## config.mk

```make
export PLATFORM = ihp-sg13g2
export DESIGN_NAME = l2_flush_arbiter
export DESIGN_NICKNAME = d
export VERILOG_FILES = /design/src/rtl/l2_flush_pkg.sv /design/src/rtl/l2_flush_fifo.sv /design/src/rtl/l2_flush_arbiter.sv
export SDC_FILE = /design/constraint.sdc
export NUM_CORES = 1
export LEC_CHECK = 0
export ABC_AREA = 1
export BUFFER_PORTS_ARGS = -buffer_cell sg13g2_buf_4
export CORE_MARGIN = 18
export CORE_UTILIZATION = 55
export CTS_BUF_LIST = sg13g2_buf_4 sg13g2_buf_8
export DETAILED_ROUTE_END_ITERATION = 8
export GPL_TIMING_DRIVEN = 0
export HOLD_SLACK_MARGIN = 0.1
export PLACE_DENSITY = 0.77
export SLEW_MARGIN = 10
export SYNTH_ARGS = -nofsm -noshare
export SYNTH_HDL_FRONTEND = slang
export SYNTH_SLANG_ARGS = --single-unit
```

## constraint.sdc

```tcl
create_clock -name clk -period 1.47 [get_ports clk]
set_clock_uncertainty 0.2 [all_clocks]
set_input_delay 0.147 -clock clk [delete_from_list [all_inputs] [get_ports clk]]
set_output_delay 0.147 -clock clk [all_outputs]
set_load 0.01 [all_outputs]
```

## src/rtl/l2_flush_pkg.sv

```systemverilog
// Shared types and default widths for the L2 flush/writeback arbiter.
// flush_entry_t is the default FIFO entry at default widths; the top builds its own at its parameters.
package l2_flush_pkg;

    localparam int DEFAULT_NUM_CORES = 2;
    localparam int DEFAULT_DATA_W    = 32;
    localparam int DEFAULT_TAG_W     = 24;
    localparam int DEFAULT_DEPTH     = 4;
    localparam int DEFAULT_ID_W      = $clog2(DEFAULT_NUM_CORES);
    localparam int DEFAULT_CNT_W     = $clog2(DEFAULT_DEPTH) + 1;

    typedef struct packed {
        logic [DEFAULT_DATA_W-1:0] data;
        logic [DEFAULT_TAG_W-1:0]  tag;
        logic [DEFAULT_ID_W-1:0]   core_id;
    } flush_entry_t;

endpackage

```

## src/rtl/l2_flush_fifo.sv

```systemverilog
// Synchronous FIFO of flush entries with a fill-level counter.
// Storage is not reset; only pointers and count are, so head is meaningful only while count != 0.
module l2_flush_fifo
    import l2_flush_pkg::*;
#(
    parameter type entry_t = flush_entry_t,
    parameter int  DEPTH   = DEFAULT_DEPTH
) (
    input  logic                   clk,
    input  logic                   rst_n,
    input  logic                   push,
    input  entry_t                 push_entry,
    input  logic                   pop,
    output entry_t                 head,
    output logic [$clog2(DEPTH):0] count
);

    localparam int PTR_W = $clog2(DEPTH);
    localparam int CNT_W = PTR_W + 1;
    localparam logic [CNT_W-1:0] FULL_CNT = CNT_W'(DEPTH);

    entry_t           mem [DEPTH];
    logic [PTR_W-1:0] wr_ptr;
    logic [PTR_W-1:0] rd_ptr;
    logic             do_push;
    logic             do_pop;

    assign do_push = push && (count != FULL_CNT);
    assign do_pop  = pop && (count != '0);
    assign head    = mem[rd_ptr];

    always_ff @(posedge clk or negedge rst_n) begin
        if (!rst_n) begin
            wr_ptr <= '0;
            rd_ptr <= '0;
            count  <= '0;
        end else begin
            if (do_push) wr_ptr <= wr_ptr + 1'b1;
            if (do_pop)  rd_ptr <= rd_ptr + 1'b1;
            case ({do_push, do_pop})
                2'b10:   count <= count + 1'b1;
                2'b01:   count <= count - 1'b1;
                default: count <= count;
            endcase
        end
    end

    always_ff @(posedge clk) begin
        if (do_push) mem[wr_ptr] <= push_entry;
    end

endmodule

```

## src/rtl/l2_flush_arbiter.sv

```systemverilog
// Round-robin arbiter collecting per-core flush requests into a FIFO drained by the L2.
// Grants are withheld while the FIFO is full, even if the L2 pops in the same cycle.
module l2_flush_arbiter
    import l2_flush_pkg::*;
#(
    parameter int NUM_CORES = DEFAULT_NUM_CORES,
    parameter int DATA_W    = DEFAULT_DATA_W,
    parameter int TAG_W     = DEFAULT_TAG_W,
    parameter int DEPTH     = DEFAULT_DEPTH
) (
    input  logic                           clk,
    input  logic                           reset,
    input  logic [NUM_CORES-1:0]           flush_valid,
    input  logic [NUM_CORES*DATA_W-1:0]    flush_data,
    input  logic [NUM_CORES*TAG_W-1:0]     flush_tag,
    output logic [NUM_CORES-1:0]           flush_ready,
    output logic [NUM_CORES-1:0]           stall_core,
    output logic                           l2_valid,
    input  logic                           l2_ready,
    output logic [DATA_W-1:0]              l2_data,
    output logic [TAG_W-1:0]               l2_tag,
    output logic [$clog2(NUM_CORES)-1:0]   l2_core_id,
    output logic [$clog2(DEPTH):0]         occupancy
);

    localparam int ID_W  = $clog2(NUM_CORES);
    localparam int CNT_W = $clog2(DEPTH) + 1;

    typedef struct packed {
        logic [DATA_W-1:0] data;
        logic [TAG_W-1:0]  tag;
        logic [ID_W-1:0]   core_id;
    } entry_t;

    logic [ID_W-1:0]      rr_ptr;
    logic [ID_W-1:0]      winner;
    logic                 found;
    logic                 full;
    logic                 push;
    logic [NUM_CORES-1:0] grant;
    logic [CNT_W-1:0]     count;
    entry_t               push_entry;
    entry_t               head;

    assign full = (count == CNT_W'(DEPTH));

    // Search upward from rr_ptr with wrap; grant is also suppressed while reset is held.
    always_comb begin
        found  = 1'b0;
        winner = '0;
        grant  = '0;
        for (int k = 0; k < NUM_CORES; k++) begin
            if (!found && flush_valid[(int'(rr_ptr) + k) % NUM_CORES]) begin
                found  = 1'b1;
                winner = ID_W'((int'(rr_ptr) + k) % NUM_CORES);
            end
        end
        if (found && !full && reset) grant[winner] = 1'b1;
    end

    assign push = |grant;

    always_comb begin
        push_entry         = '0;
        push_entry.data    = flush_data[winner*DATA_W +: DATA_W];
        push_entry.tag     = flush_tag[winner*TAG_W +: TAG_W];
        push_entry.core_id = winner;
    end

    always_ff @(posedge clk or negedge reset) begin
        if (!reset) begin
            rr_ptr <= '0;
        end else if (push) begin
            rr_ptr <= (winner == ID_W'(NUM_CORES - 1)) ? '0 : winner + 1'b1;
        end
    end

    l2_flush_fifo #(
        .entry_t (entry_t),
        .DEPTH   (DEPTH)
    ) u_fifo (
        .clk        (clk),
        .rst_n      (reset),
        .push       (push),
        .push_entry (push_entry),
        .pop        (l2_valid && l2_ready),
        .head       (head),
        .count      (count)
    );

    assign flush_ready = grant;
    assign stall_core  = reset ? (flush_valid & ~grant) : '0;
    assign l2_valid    = (count != '0);
    assign l2_data     = l2_valid ? head.data : '0;
    assign l2_tag      = l2_valid ? head.tag : '0;
    assign l2_core_id  = l2_valid ? head.core_id : '0;
    assign occupancy   = count;

endmodule

```

==> impl_metrics.tcl, run 1 <==
set metrics [dict create \
    status "finished with violations" \
    violations "negative setup slack" \
    ys.flop_type "dfrbpq_1" \
    worst_setup_path_start_kind "flop" \
    grt_pass1_vias 13900 \
    drive_gt1_frac 0.347 \
    synth.distinct_cells 22 \
    drc 0 \
    worst_slack_ns -0.376 \
    multi_input_area_mm2 0.00875 \
    die_x_um 238 \
    leakage_nw 719 \
    drv_slew 0 \
    coreArea_mm2 0.0404 \
    fin_crit_ns 1.85 \
    antenna_found_initial 0 \
    synth-seq-cells 236 \
    syn-instance-count 1534 \
    setup.worst_path.end_class "flop" \
    grt_overflow_total 0 \
    fin_area_mm2 0.0387 \
    taps 0 \
    die_h_um 238 \
    avgSynthCellArea_um2 14.6 \
    vias 17100 \
    final-seq-area_mm2 0.0116 \
    relSlewSlack 0.859 \
    dieArea_mm2 0.0567 \
    power_mw 39.3 \
    hold_slack_ns 0.121 \
    gp_congestion 0.563 \
    dr.pass1.iters 7 \
    htreeDepth 3 \
    final_common_cell "o21ai_1" \
    syn-cell-area_mm2 0.0225 \
    rsz0062_at_grt "true" \
    arrival_ns 1.77 \
    start_util 0.556 \
    drv_fanout 0 \
    grt_start_max_net_pins 9 \
    antenna_left 0 \
    clock.fmax_ghz 0.542 \
    cts.sinks 236 \
    place_hpwl_um 44400 \
    worstMarginPinSlew_ns 0.352 \
    irDropWorstVdd_v 0.0199 \
    fin_nets 2480 \
    tritoncts "done" \
    cts-root-buf "buf_8" \
    final_util 0.959 \
    io_pins 182 \
    cts_inserted_buffers 39 \
    period_share 1.26 \
    grtUsageTotal 0.171 \
    area_growth_pct 72.3 \
    clk_pin_slew_ns 0.04 \
    wire_per_inst_um 43.6 \
    antenna_cells 0 \
    hold_violations 0 \
    min_delay_path_depth 2 \
    wl_um 103000 \
    grt_pass1_wl_um 112000 \
    synth_warnings 1 \
    cp.required_ns 1.40 \
    via_per_inst 7.21 \
    seq_area_frac_synth 0.514 \
    setup_viol_count_final 293 \
    clock_latency_ns 0.29 \
    portBuffers 181 \
    path_class "reg -> reg" \
    pre_cts_ws_ns -1.24 \
    placed_cell_area_mm2 0.0275 \
    r2r_slack_ns -0.38 \
    powerDensity_mw_per_mm2 1010 \
    drt-metal2-wl_um 43400 \
    fill_cells 542 \
    drt_iter0_drc 2679 \
    maxCapViolCount 0 \
    hp-class "reg -> reg" \
    layout_common_cells "o21ai_1 (394), inv_1 (287), dfrbpq_1 (231)" \
    metal4WireLength_um 21300 \
    placementRows 53 \
    cp_max_fo 8 \
    clockBufferDepth 3 \
    r2r_cells 13 \
    metal3_length_um 37500 \
]
==> critical path, stage by stage, from the launching register on <==
cell      delay [ns]
dfrbpq_2        0.19
o21ai_1         0.15
buf_4           0.16
buf_16          0.08
buf_8           0.08
buf_16          0.08
buf_16          0.07
buf_8           0.07
buf_16          0.08
nand2_2         0.05
o21ai_1         0.08
buf_4           0.18
nand2_2         0.09
o21ai_1         0.11
==> final timing paths <==
kind,from,end
setup / recovery,rr_ptr$_DFFE_PN0P_,u_fifo.mem[2][6]$_DFFE_PP_
hold / removal,u_fifo.mem[1][50]$_DFFE_PP_,u_fifo.mem[1][50]$_DFFE_PP_
setup reg to reg,rr_ptr$_DFFE_PN0P_,u_fifo.mem[2][6]$_DFFE_PP_
hold reg to reg,u_fifo.mem[1][50]$_DFFE_PP_,u_fifo.mem[1][50]$_DFFE_PP_
max in group asynchronous,reset,u_fifo.count[0]$_DFFE_PN0P_
min in group asynchronous,reset,u_fifo.count[1]$_DFFE_PN0P_
==> state kept, by name, indices dropped and copies added (netlist names) <==
name           count
u_fifo.mem       228
u_fifo.count       3
u_fifo.rd_ptr      2
u_fifo.wr_ptr      2
rr_ptr             1
==> cell usage after synthesis (2+ instances only) <==
library cell,count,area share
o21ai_1,394,0.16
nand2_1,292,0.094
inv_1,290,0.070
dfrbpq_1,236,0.51
a21oi_1,177,0.071
buf_2,33,0.013
buf_1,29,0.0094
buf_4,27,0.017
buf_16,12,0.024
nor2_1,11,0.0036
buf_8,9,0.0094
xnor2_1,6,0.0039
nand2_2,5,0.0024
nor3_2,4,0.0029
nand2b_1,2,0.00081
==> metal layers <==
layer   global-route usage  vias up  share of wire
Metal1                   -     6505              -
Metal2               0.447     8104           0.42
Metal3               0.233     2308           0.36
Metal4              0.0324      136           0.21
Metal5            0.000421        -         0.0093
==> power by group <==
part           switching, mW  total [mW]  internal, mW
sequential              1.27        14.2          12.9
clock                   1.98        4.05          2.07
combinational           10.4        21.0          10.6
total                   13.7        39.3          25.6
==> repair_timing <==
action / 4_1_cts / 5_1_grt
endpoints found under the setup margin: 294 / 294
setup buffers: 89 / 100
gates resized for setup: 504 / 427
pin swaps: 147 / 116
hold endpoints to repair: 236 / 0
hold buffers: 115 / 0
==> cells by family after synthesis <==
family                    after synthesis  share of synthesized area
xor gates and xnor gates                6                    0.00388
other                                   1                   0.000323
DFF                                   236                      0.514
AOI/OAI and AO/OA                     572                      0.231
buffers and inverters                 401                      0.144
and+or+nand+nor                       318                      0.106
==> stage by stage <==
stage               TNS, ns  cells
floorplan                 0   1761
global placement      -1.59   1942
detailed placement  -211.79   2047
CTS                  -26.67   2290
global route         -75.70   2364
finish               -58.76   2364
==> layout make-up <==
type                            count  share of cell area
Multi-Input combinational cell    896               0.226
Timing Repair Buffer              580               0.295
Inverter                          291              0.0420
Clock buffer                       41              0.0250
Tie cell                          228              0.0427
Clock inverter                      1            0.000281
Sequential cell                   236               0.299
Buffer                             91              0.0701
Note: power is estimated with default switching activity, not from simulation.
==> run 2, diff against run 1 <==
PLACE_DENSITY = 0.79   (was 0.77)
==> run 2 against run 1 <==
Against the previous run:
- the flow still finishes with violations (negative setup slack)
- die area did not move
- critical path depth fell by 5
- utilization fell by 2.8 points
- via count fell by 5.7%
- combinational power fell by 5%
- first-iteration DRC count fell by 18%
- register-to-register slack improved by 0.14 ns
- final area fell by 2.9%
- critical endpoint is now l2_tag[5]
- largest cell class unchanged
- highest routed layer unchanged
==> impl_metrics.tcl, run 2 (synthesis gave the netlist of run 1 again) <==
set metrics [dict create \
    htreeDepth 3 \
    arrival_ns 1.41 \
    worst_slack_ns -0.291 \
    metal3_length_um 35100 \
    combPwrFrac 0.525 \
    relSlewSlack 0.859 \
    period_share 1.20 \
    area_growth_pct 67.3 \
    place_hpwl_um 44400 \
    switchingPower_mw 13.0 \
    drt_iter0_drc 2207 \
    cts.sinks 236 \
    die_h_um 238 \
    seqPwrFrac 0.370 \
    hold_violations 0 \
    leakage_nw 726 \
    clock_latency_ns 0.30 \
    grt_pass1_vias 13700 \
    drt-metal2-wl_um 40900 \
    cts-root-buf "buf_8" \
    final_util 0.931 \
    drv_slew 0 \
    intPower_mw 25.1 \
    cp.required_ns 1.12 \
    placementRows 53 \
    clock.fmax_ghz 0.568 \
    grtUsageTotal 0.171 \
    drv_fanout 0 \
    swShare 0.341 \
    grt_pass1_wl_um 111000 \
    setup_viol_count_final 291 \
    top_regs "u_fifo.mem (228), u_fifo.count (3)" \
    placed_cell_area_mm2 0.0275 \
    p_clk_frac 0.105 \
    clockBufferDepth 3 \
    maxCapViolCount 0 \
    coreArea_mm2 0.0404 \
    metal4WireLength_um 17400 \
    largest-register "u_fifo.mem" \
    cts_inserted_buffers 39 \
    dp_cells 2047 \
    die_x_um 238 \
    vias 16100 \
    rsz0062_at_grt "true" \
    io_pins 182 \
    final_common_cell "o21ai_1" \
    wire_per_inst_um 40.3 \
    status "finished with violations" \
    drive_gt1_frac 0.352 \
    antenna_cells 0 \
    violations "negative setup slack" \
    clk_pin_slew_ns 0.04 \
    fin_nets 2450 \
    hp-class "reg -> reg" \
    fill_cells 743 \
    hold_slack_ns 0.101 \
    grt_overflow_total 0 \
    fin_crit_ns 1.76 \
    worstMarginPinSlew_ns 0.354 \
    worst_setup_path_start_kind "flop" \
    gp_congestion 0.556 \
    grt_start_max_net_pins 9 \
    path_class "reg -> out" \
    dieArea_mm2 0.0567 \
    dr.pass1.iters 5 \
    portBuffers 181 \
    cp_max_fo 8 \
    antenna_left 0 \
    via_per_inst 6.89 \
    start_util 0.556 \
    taps 0 \
    setup.worst_path.end_class "primary output" \
    drc 0 \
    powerDensity_mw_per_mm2 1010 \
    antenna_found_initial 0 \
    stdcell_count 2334 \
    irDropWorstVdd_v 0.0201 \
    layout_common_cells "o21ai_1 (394), inv_1 (287), dfrbpq_1 (231)" \
    fin_area_mm2 0.0376 \
    largest_register_ff_count 228 \
    tritoncts "done" \
    wl_um 94100 \
]
-- run 2: layout make-up --
type / instances / area [um2] / share of cell area
clock buffers: 41 / 967 / 0.0257
flip-flops and latches: 236 / 11600 / 0.308
tie cells: 228 / 1650 / 0.0440
clock inverters: 1 / 10.9 / 0.000290
multi-input cells: 896 / 8830 / 0.235
inverters: 291 / 1630 / 0.0432
plain buffers: 99 / 2610 / 0.0694
repair buffers: 542 / 10300 / 0.275
-- run 2: worst paths after layout --
path,startpoint,endpoint,slack [ns],cells past startpoint
min in group asynchronous,reset,u_fifo.wr_ptr[0]$_DFFE_PN0P_,0.25,2
max,u_fifo.rd_ptr[0]$_DFFE_PN0P_,l2_tag[5],-0.29,8
max in group asynchronous,reset,u_fifo.count[0]$_DFFE_PN0P_,0.46,3
min,u_fifo.mem[3][37]$_DFFE_PP_,u_fifo.mem[3][37]$_DFFE_PP_,0.10,2
min reg2reg,u_fifo.mem[3][37]$_DFFE_PP_,u_fifo.mem[3][37]$_DFFE_PP_,0.10,2
max reg2reg,rr_ptr$_DFFE_PN0P_,u_fifo.mem[0][22]$_DFFE_PP_,-0.24,13
-- run 2: metal layers --
metal,global-route usage,share of wire,vias up
Metal5,0.00156,0.0073,-
Metal3,0.237,0.37,1956
Metal2,0.439,0.44,7589
Metal1,-,-,6446
Metal4,0.0324,0.18,90
-- run 2: through the flow --
| step | power [mW] | setup WS [ns] | setup TNS, ns |
|---|---|---|---|
| after floorplan | 19.5 | 0.225 | 0 |
| after global placement | 23.6 | -0.0693 | -0.653 |
| after detailed placement | 24.6 | -1.13 | -191.84 |
| after CTS | 33.6 | -0.203 | -13.51 |
| after global routing | 39.0 | -0.338 | -48.41 |
| final | 38.1 | -0.291 | -34.73 |
-- run 2: worst max-delay path, cell delays in order (launching register included) --
cell      delay, ns
dfrbpq_1       0.19
buf_8          0.11
buf_2          0.10
buf_4          0.09
buf_8          0.09
a21oi_1        0.13
o21ai_1        0.14
a21oi_2        0.16
buf_8          0.11
-- run 2: repair_timing --
item                                    in CTS  in global routing
hold buffers                               115                  0
resized for setup                          532                350
pin swaps                                  134                119
endpoints found under the setup margin     295                294
endpoints found under the hold margin      237                  0
setup buffers                               89                 72
-- run 2: power groups by stage --
stage                     combinational, mW  clock, mW  sequential (mW)
after CTS                              16.2       3.71             13.7
after global routing                   20.7       4.10             14.2
final                                  20.0       3.99             14.1
after detailed placement               10.8          0             13.8
after global placement                 9.92          0             13.7
after floorplan                        5.95          0             13.5
==> run 3, diff against run 2 <==
MAX_ROUTING_LAYER = Metal4   (was default)
SKIP_LAST_GASP = 1   (was default)
==> run 3 against run 2 <==
Against the previous run:
- the flow still finishes with violations (negative setup slack)
- clock power down 3%
- fmax up 0.35%
- first-iteration DRC count down 15%
- total power down 3.1%
- non-clock buffer count down 17
- utilization down 3.4 points
- final cell count down 0.73%
- sequential power about the same
- routed wire length down 7.3%
- via count down 3.8%
- worst setup slack better by 0.0061 ns
- die area unchanged
- largest cell class unchanged
==> impl_metrics.tcl, run 3 (synthesis gave the netlist of run 1 again) <==
set metrics [dict create \
    clock_latency_ns 0.29 \
    violations "negative setup slack" \
    die_h_um 238 \
    crit_chain "buf_16 > inv_16 > buf_16 > buf_16 > buf_16 > buf_16 > buf_1 > o21ai_1 > a21oi_1 > buf_4" \
    hold_violations 0 \
    wire_per_inst_um 37.6 \
    antenna_cells 0 \
    timing.rr.start "rr_ptr$_DFFE_PN0P_" \
    fin_crit_ns 1.75 \
    largest_register_ff_count 228 \
    min_delay_path_depth 2 \
    area_growth_pct 61.1 \
    via_per_inst 6.68 \
    setup_viol_count_final 293 \
    grt_overflow_total 0 \
    cp.required_ns 1.12 \
    grt_pass1_vias 13800 \
    cts.sinks 236 \
    worst_slack_ns -0.285 \
    arrival_ns 1.41 \
    irDropWorstVdd_v 0.0211 \
    io_pins 182 \
    die_x_um 238 \
    setup.worst_path.end_class "primary output" \
    leakage_nw 753 \
    drive_gt1_frac 0.294 \
    r2r-end "u_fifo.mem[3][24]$_DFFE_PP_" \
    dr.pass1.iters 5 \
    final_common_cell "o21ai_1" \
    grt_start_max_net_pins 9 \
    dieArea_mm2 0.0567 \
    hold_end "u_fifo.mem[3][10]$_DFFE_PP_" \
    worstMarginPinSlew_ns 0.390 \
    r2r_cells 13 \
    path_depth 10 \
    drv_fanout 0 \
    tritoncts "done" \
    drv_slew 0 \
    relSlewSlack 0.844 \
    drc 0 \
    maxCapViolCount 0 \
    start_util 0.556 \
    top_regs "u_fifo.mem (228), u_fifo.count (3)" \
    taps 0 \
    fin_area_mm2 0.0362 \
    fill_cells 949 \
    wl_um 87200 \
    clockBufferDepth 3 \
    coreArea_mm2 0.0404 \
    status "finished with violations" \
    gp_congestion 0.696 \
    grtUsageTotal 0.232 \
    hp-class "reg -> reg" \
    antenna_left 0 \
    cp_max_fo 7 \
    powerDensity_mw_per_mm2 1020 \
    clock.fmax_ghz 0.570 \
    hp-start "u_fifo.mem[3][10]$_DFFE_PP_" \
    portBuffers 181 \
    cp.buffers_inverters 8 \
    layout_common_cells "o21ai_1 (394), inv_1 (288), dfrbpq_1 (230)" \
    max_stage_delay_ns 0.22 \
    r2r_slack_ns -0.28 \
    worst_setup_path_start_kind "flop" \
    placed_cell_area_mm2 0.0275 \
    crit_family "buffers and inverters" \
    drt_iter0_drc 1883 \
    largest-register "u_fifo.mem" \
    pre_cts_ws_ns -1.13 \
    cp_slowest_cell "dfrbpq_2" \
    clk_pin_slew_ns 0.04 \
    placementRows 53 \
    grt_pass1_wl_um 109000 \
    vias 15500 \
    htreeDepth 3 \
    cts-root-buf "buf_8" \
    rsz0062_at_grt "true" \
    antenna_found_initial 0 \
    cpMostUsedCell "buf_16" \
    path_class "reg -> out" \
    place_hpwl_um 44400 \
    period_share 1.19 \
    fin_nets 2433 \
    cts_inserted_buffers 39 \
]
## run 3: changes by cell type in the layout (fill, tap and decap cells not counted), sizes merged
cell	delta
buf	-17
## run 3: routing by layer
layer / routed length, um / part of all wire / up-vias / GRT usage
Metal4: 13900 / 0.16 / 0 / 0.0253
Metal2: 40100 / 0.46 / 7450 / 0.440
Metal5: 0 / 0 / - / -
Metal3: 33200 / 0.38 / 1621 / 0.230
Metal1: - / - / 6401 / -
## run 3: tightest hold or removal path, cell delays in order, from the launching register on
cell and delay [ns]:
dfrbpq_1 0.17, inv_1 0.04, o21ai_1 0.05
## run 3: where the power goes
part	total [mW]	internal [mW]	switching [mW]
clock network	3.89	2.07	1.83
logic	19.0	9.64	9.35
registers	14.0	12.9	1.10
total	36.9	24.6	12.3
## run 3: layout make-up
| class | instances | area, um2 | area share |
|---|---|---|---|
| Tie cell | 228 | 1650 | 0.0457 |
| Timing Repair Buffer | 524 | 9400 | 0.260 |
| Clock inverter | 1 | 10.9 | 0.000301 |
| Clock buffer | 41 | 967 | 0.0267 |
| Inverter | 291 | 1620 | 0.0448 |
| Multi-Input combinational cell | 896 | 8400 | 0.232 |
| Buffer | 100 | 2580 | 0.0712 |
| Sequential cell | 236 | 11600 | 0.320 |
## run 3: timing repair
| action | CTS | global route |
|---|---|---|
| setup endpoints to repair | 295 | 291 |
| hold buffers | 115 | 0 |
| hold endpoints to repair | 237 | 0 |
| setup buffers | 89 | 43 |
| gates resized for setup | 514 | 170 |
| pin swaps | 132 | 65 |
## run 3: metrics by stage
stage                      util  setup TNS, ns  hold slack (ns)  power (mW)  cells
final                     0.897         -46.22            0.100        36.9   2317
after global routing      0.897         -65.67            0.110        37.9   2317
after CTS                 0.861         -14.41            0.101        33.5   2280
after detailed placement  0.681        -191.84           0.0908        24.6   2047
after global placement    0.662         -0.653           0.0881        23.6   1942
after floorplan               -              0           0.0440        19.5   1761
## run 3: how the worst max path moves through the flow
stage	startpoint	endpoint	slack, ns
6_report	u_fifo.rd_ptr[0]$_DFFE_PN0P_	l2_tag[2]	-0.28
5_1_grt	rr_ptr$_DFFE_PN0P_	u_fifo.mem[1][34]$_DFFE_PP_	-0.37
4_1_cts	rr_ptr$_DFFE_PN0P_	stall_core[0]	-0.20
3_5_place_dp	reset	u_fifo.mem[2][0]$_DFFE_PP_	-1.13
3_3_place_gp	u_fifo.rd_ptr[0]$_DFFE_PN0P_	l2_data[17]	-0.07
2_1_floorplan	u_fifo.count[0]$_DFFE_PN0P_	u_fifo.mem[1][0]$_DFFE_PP_	0.23
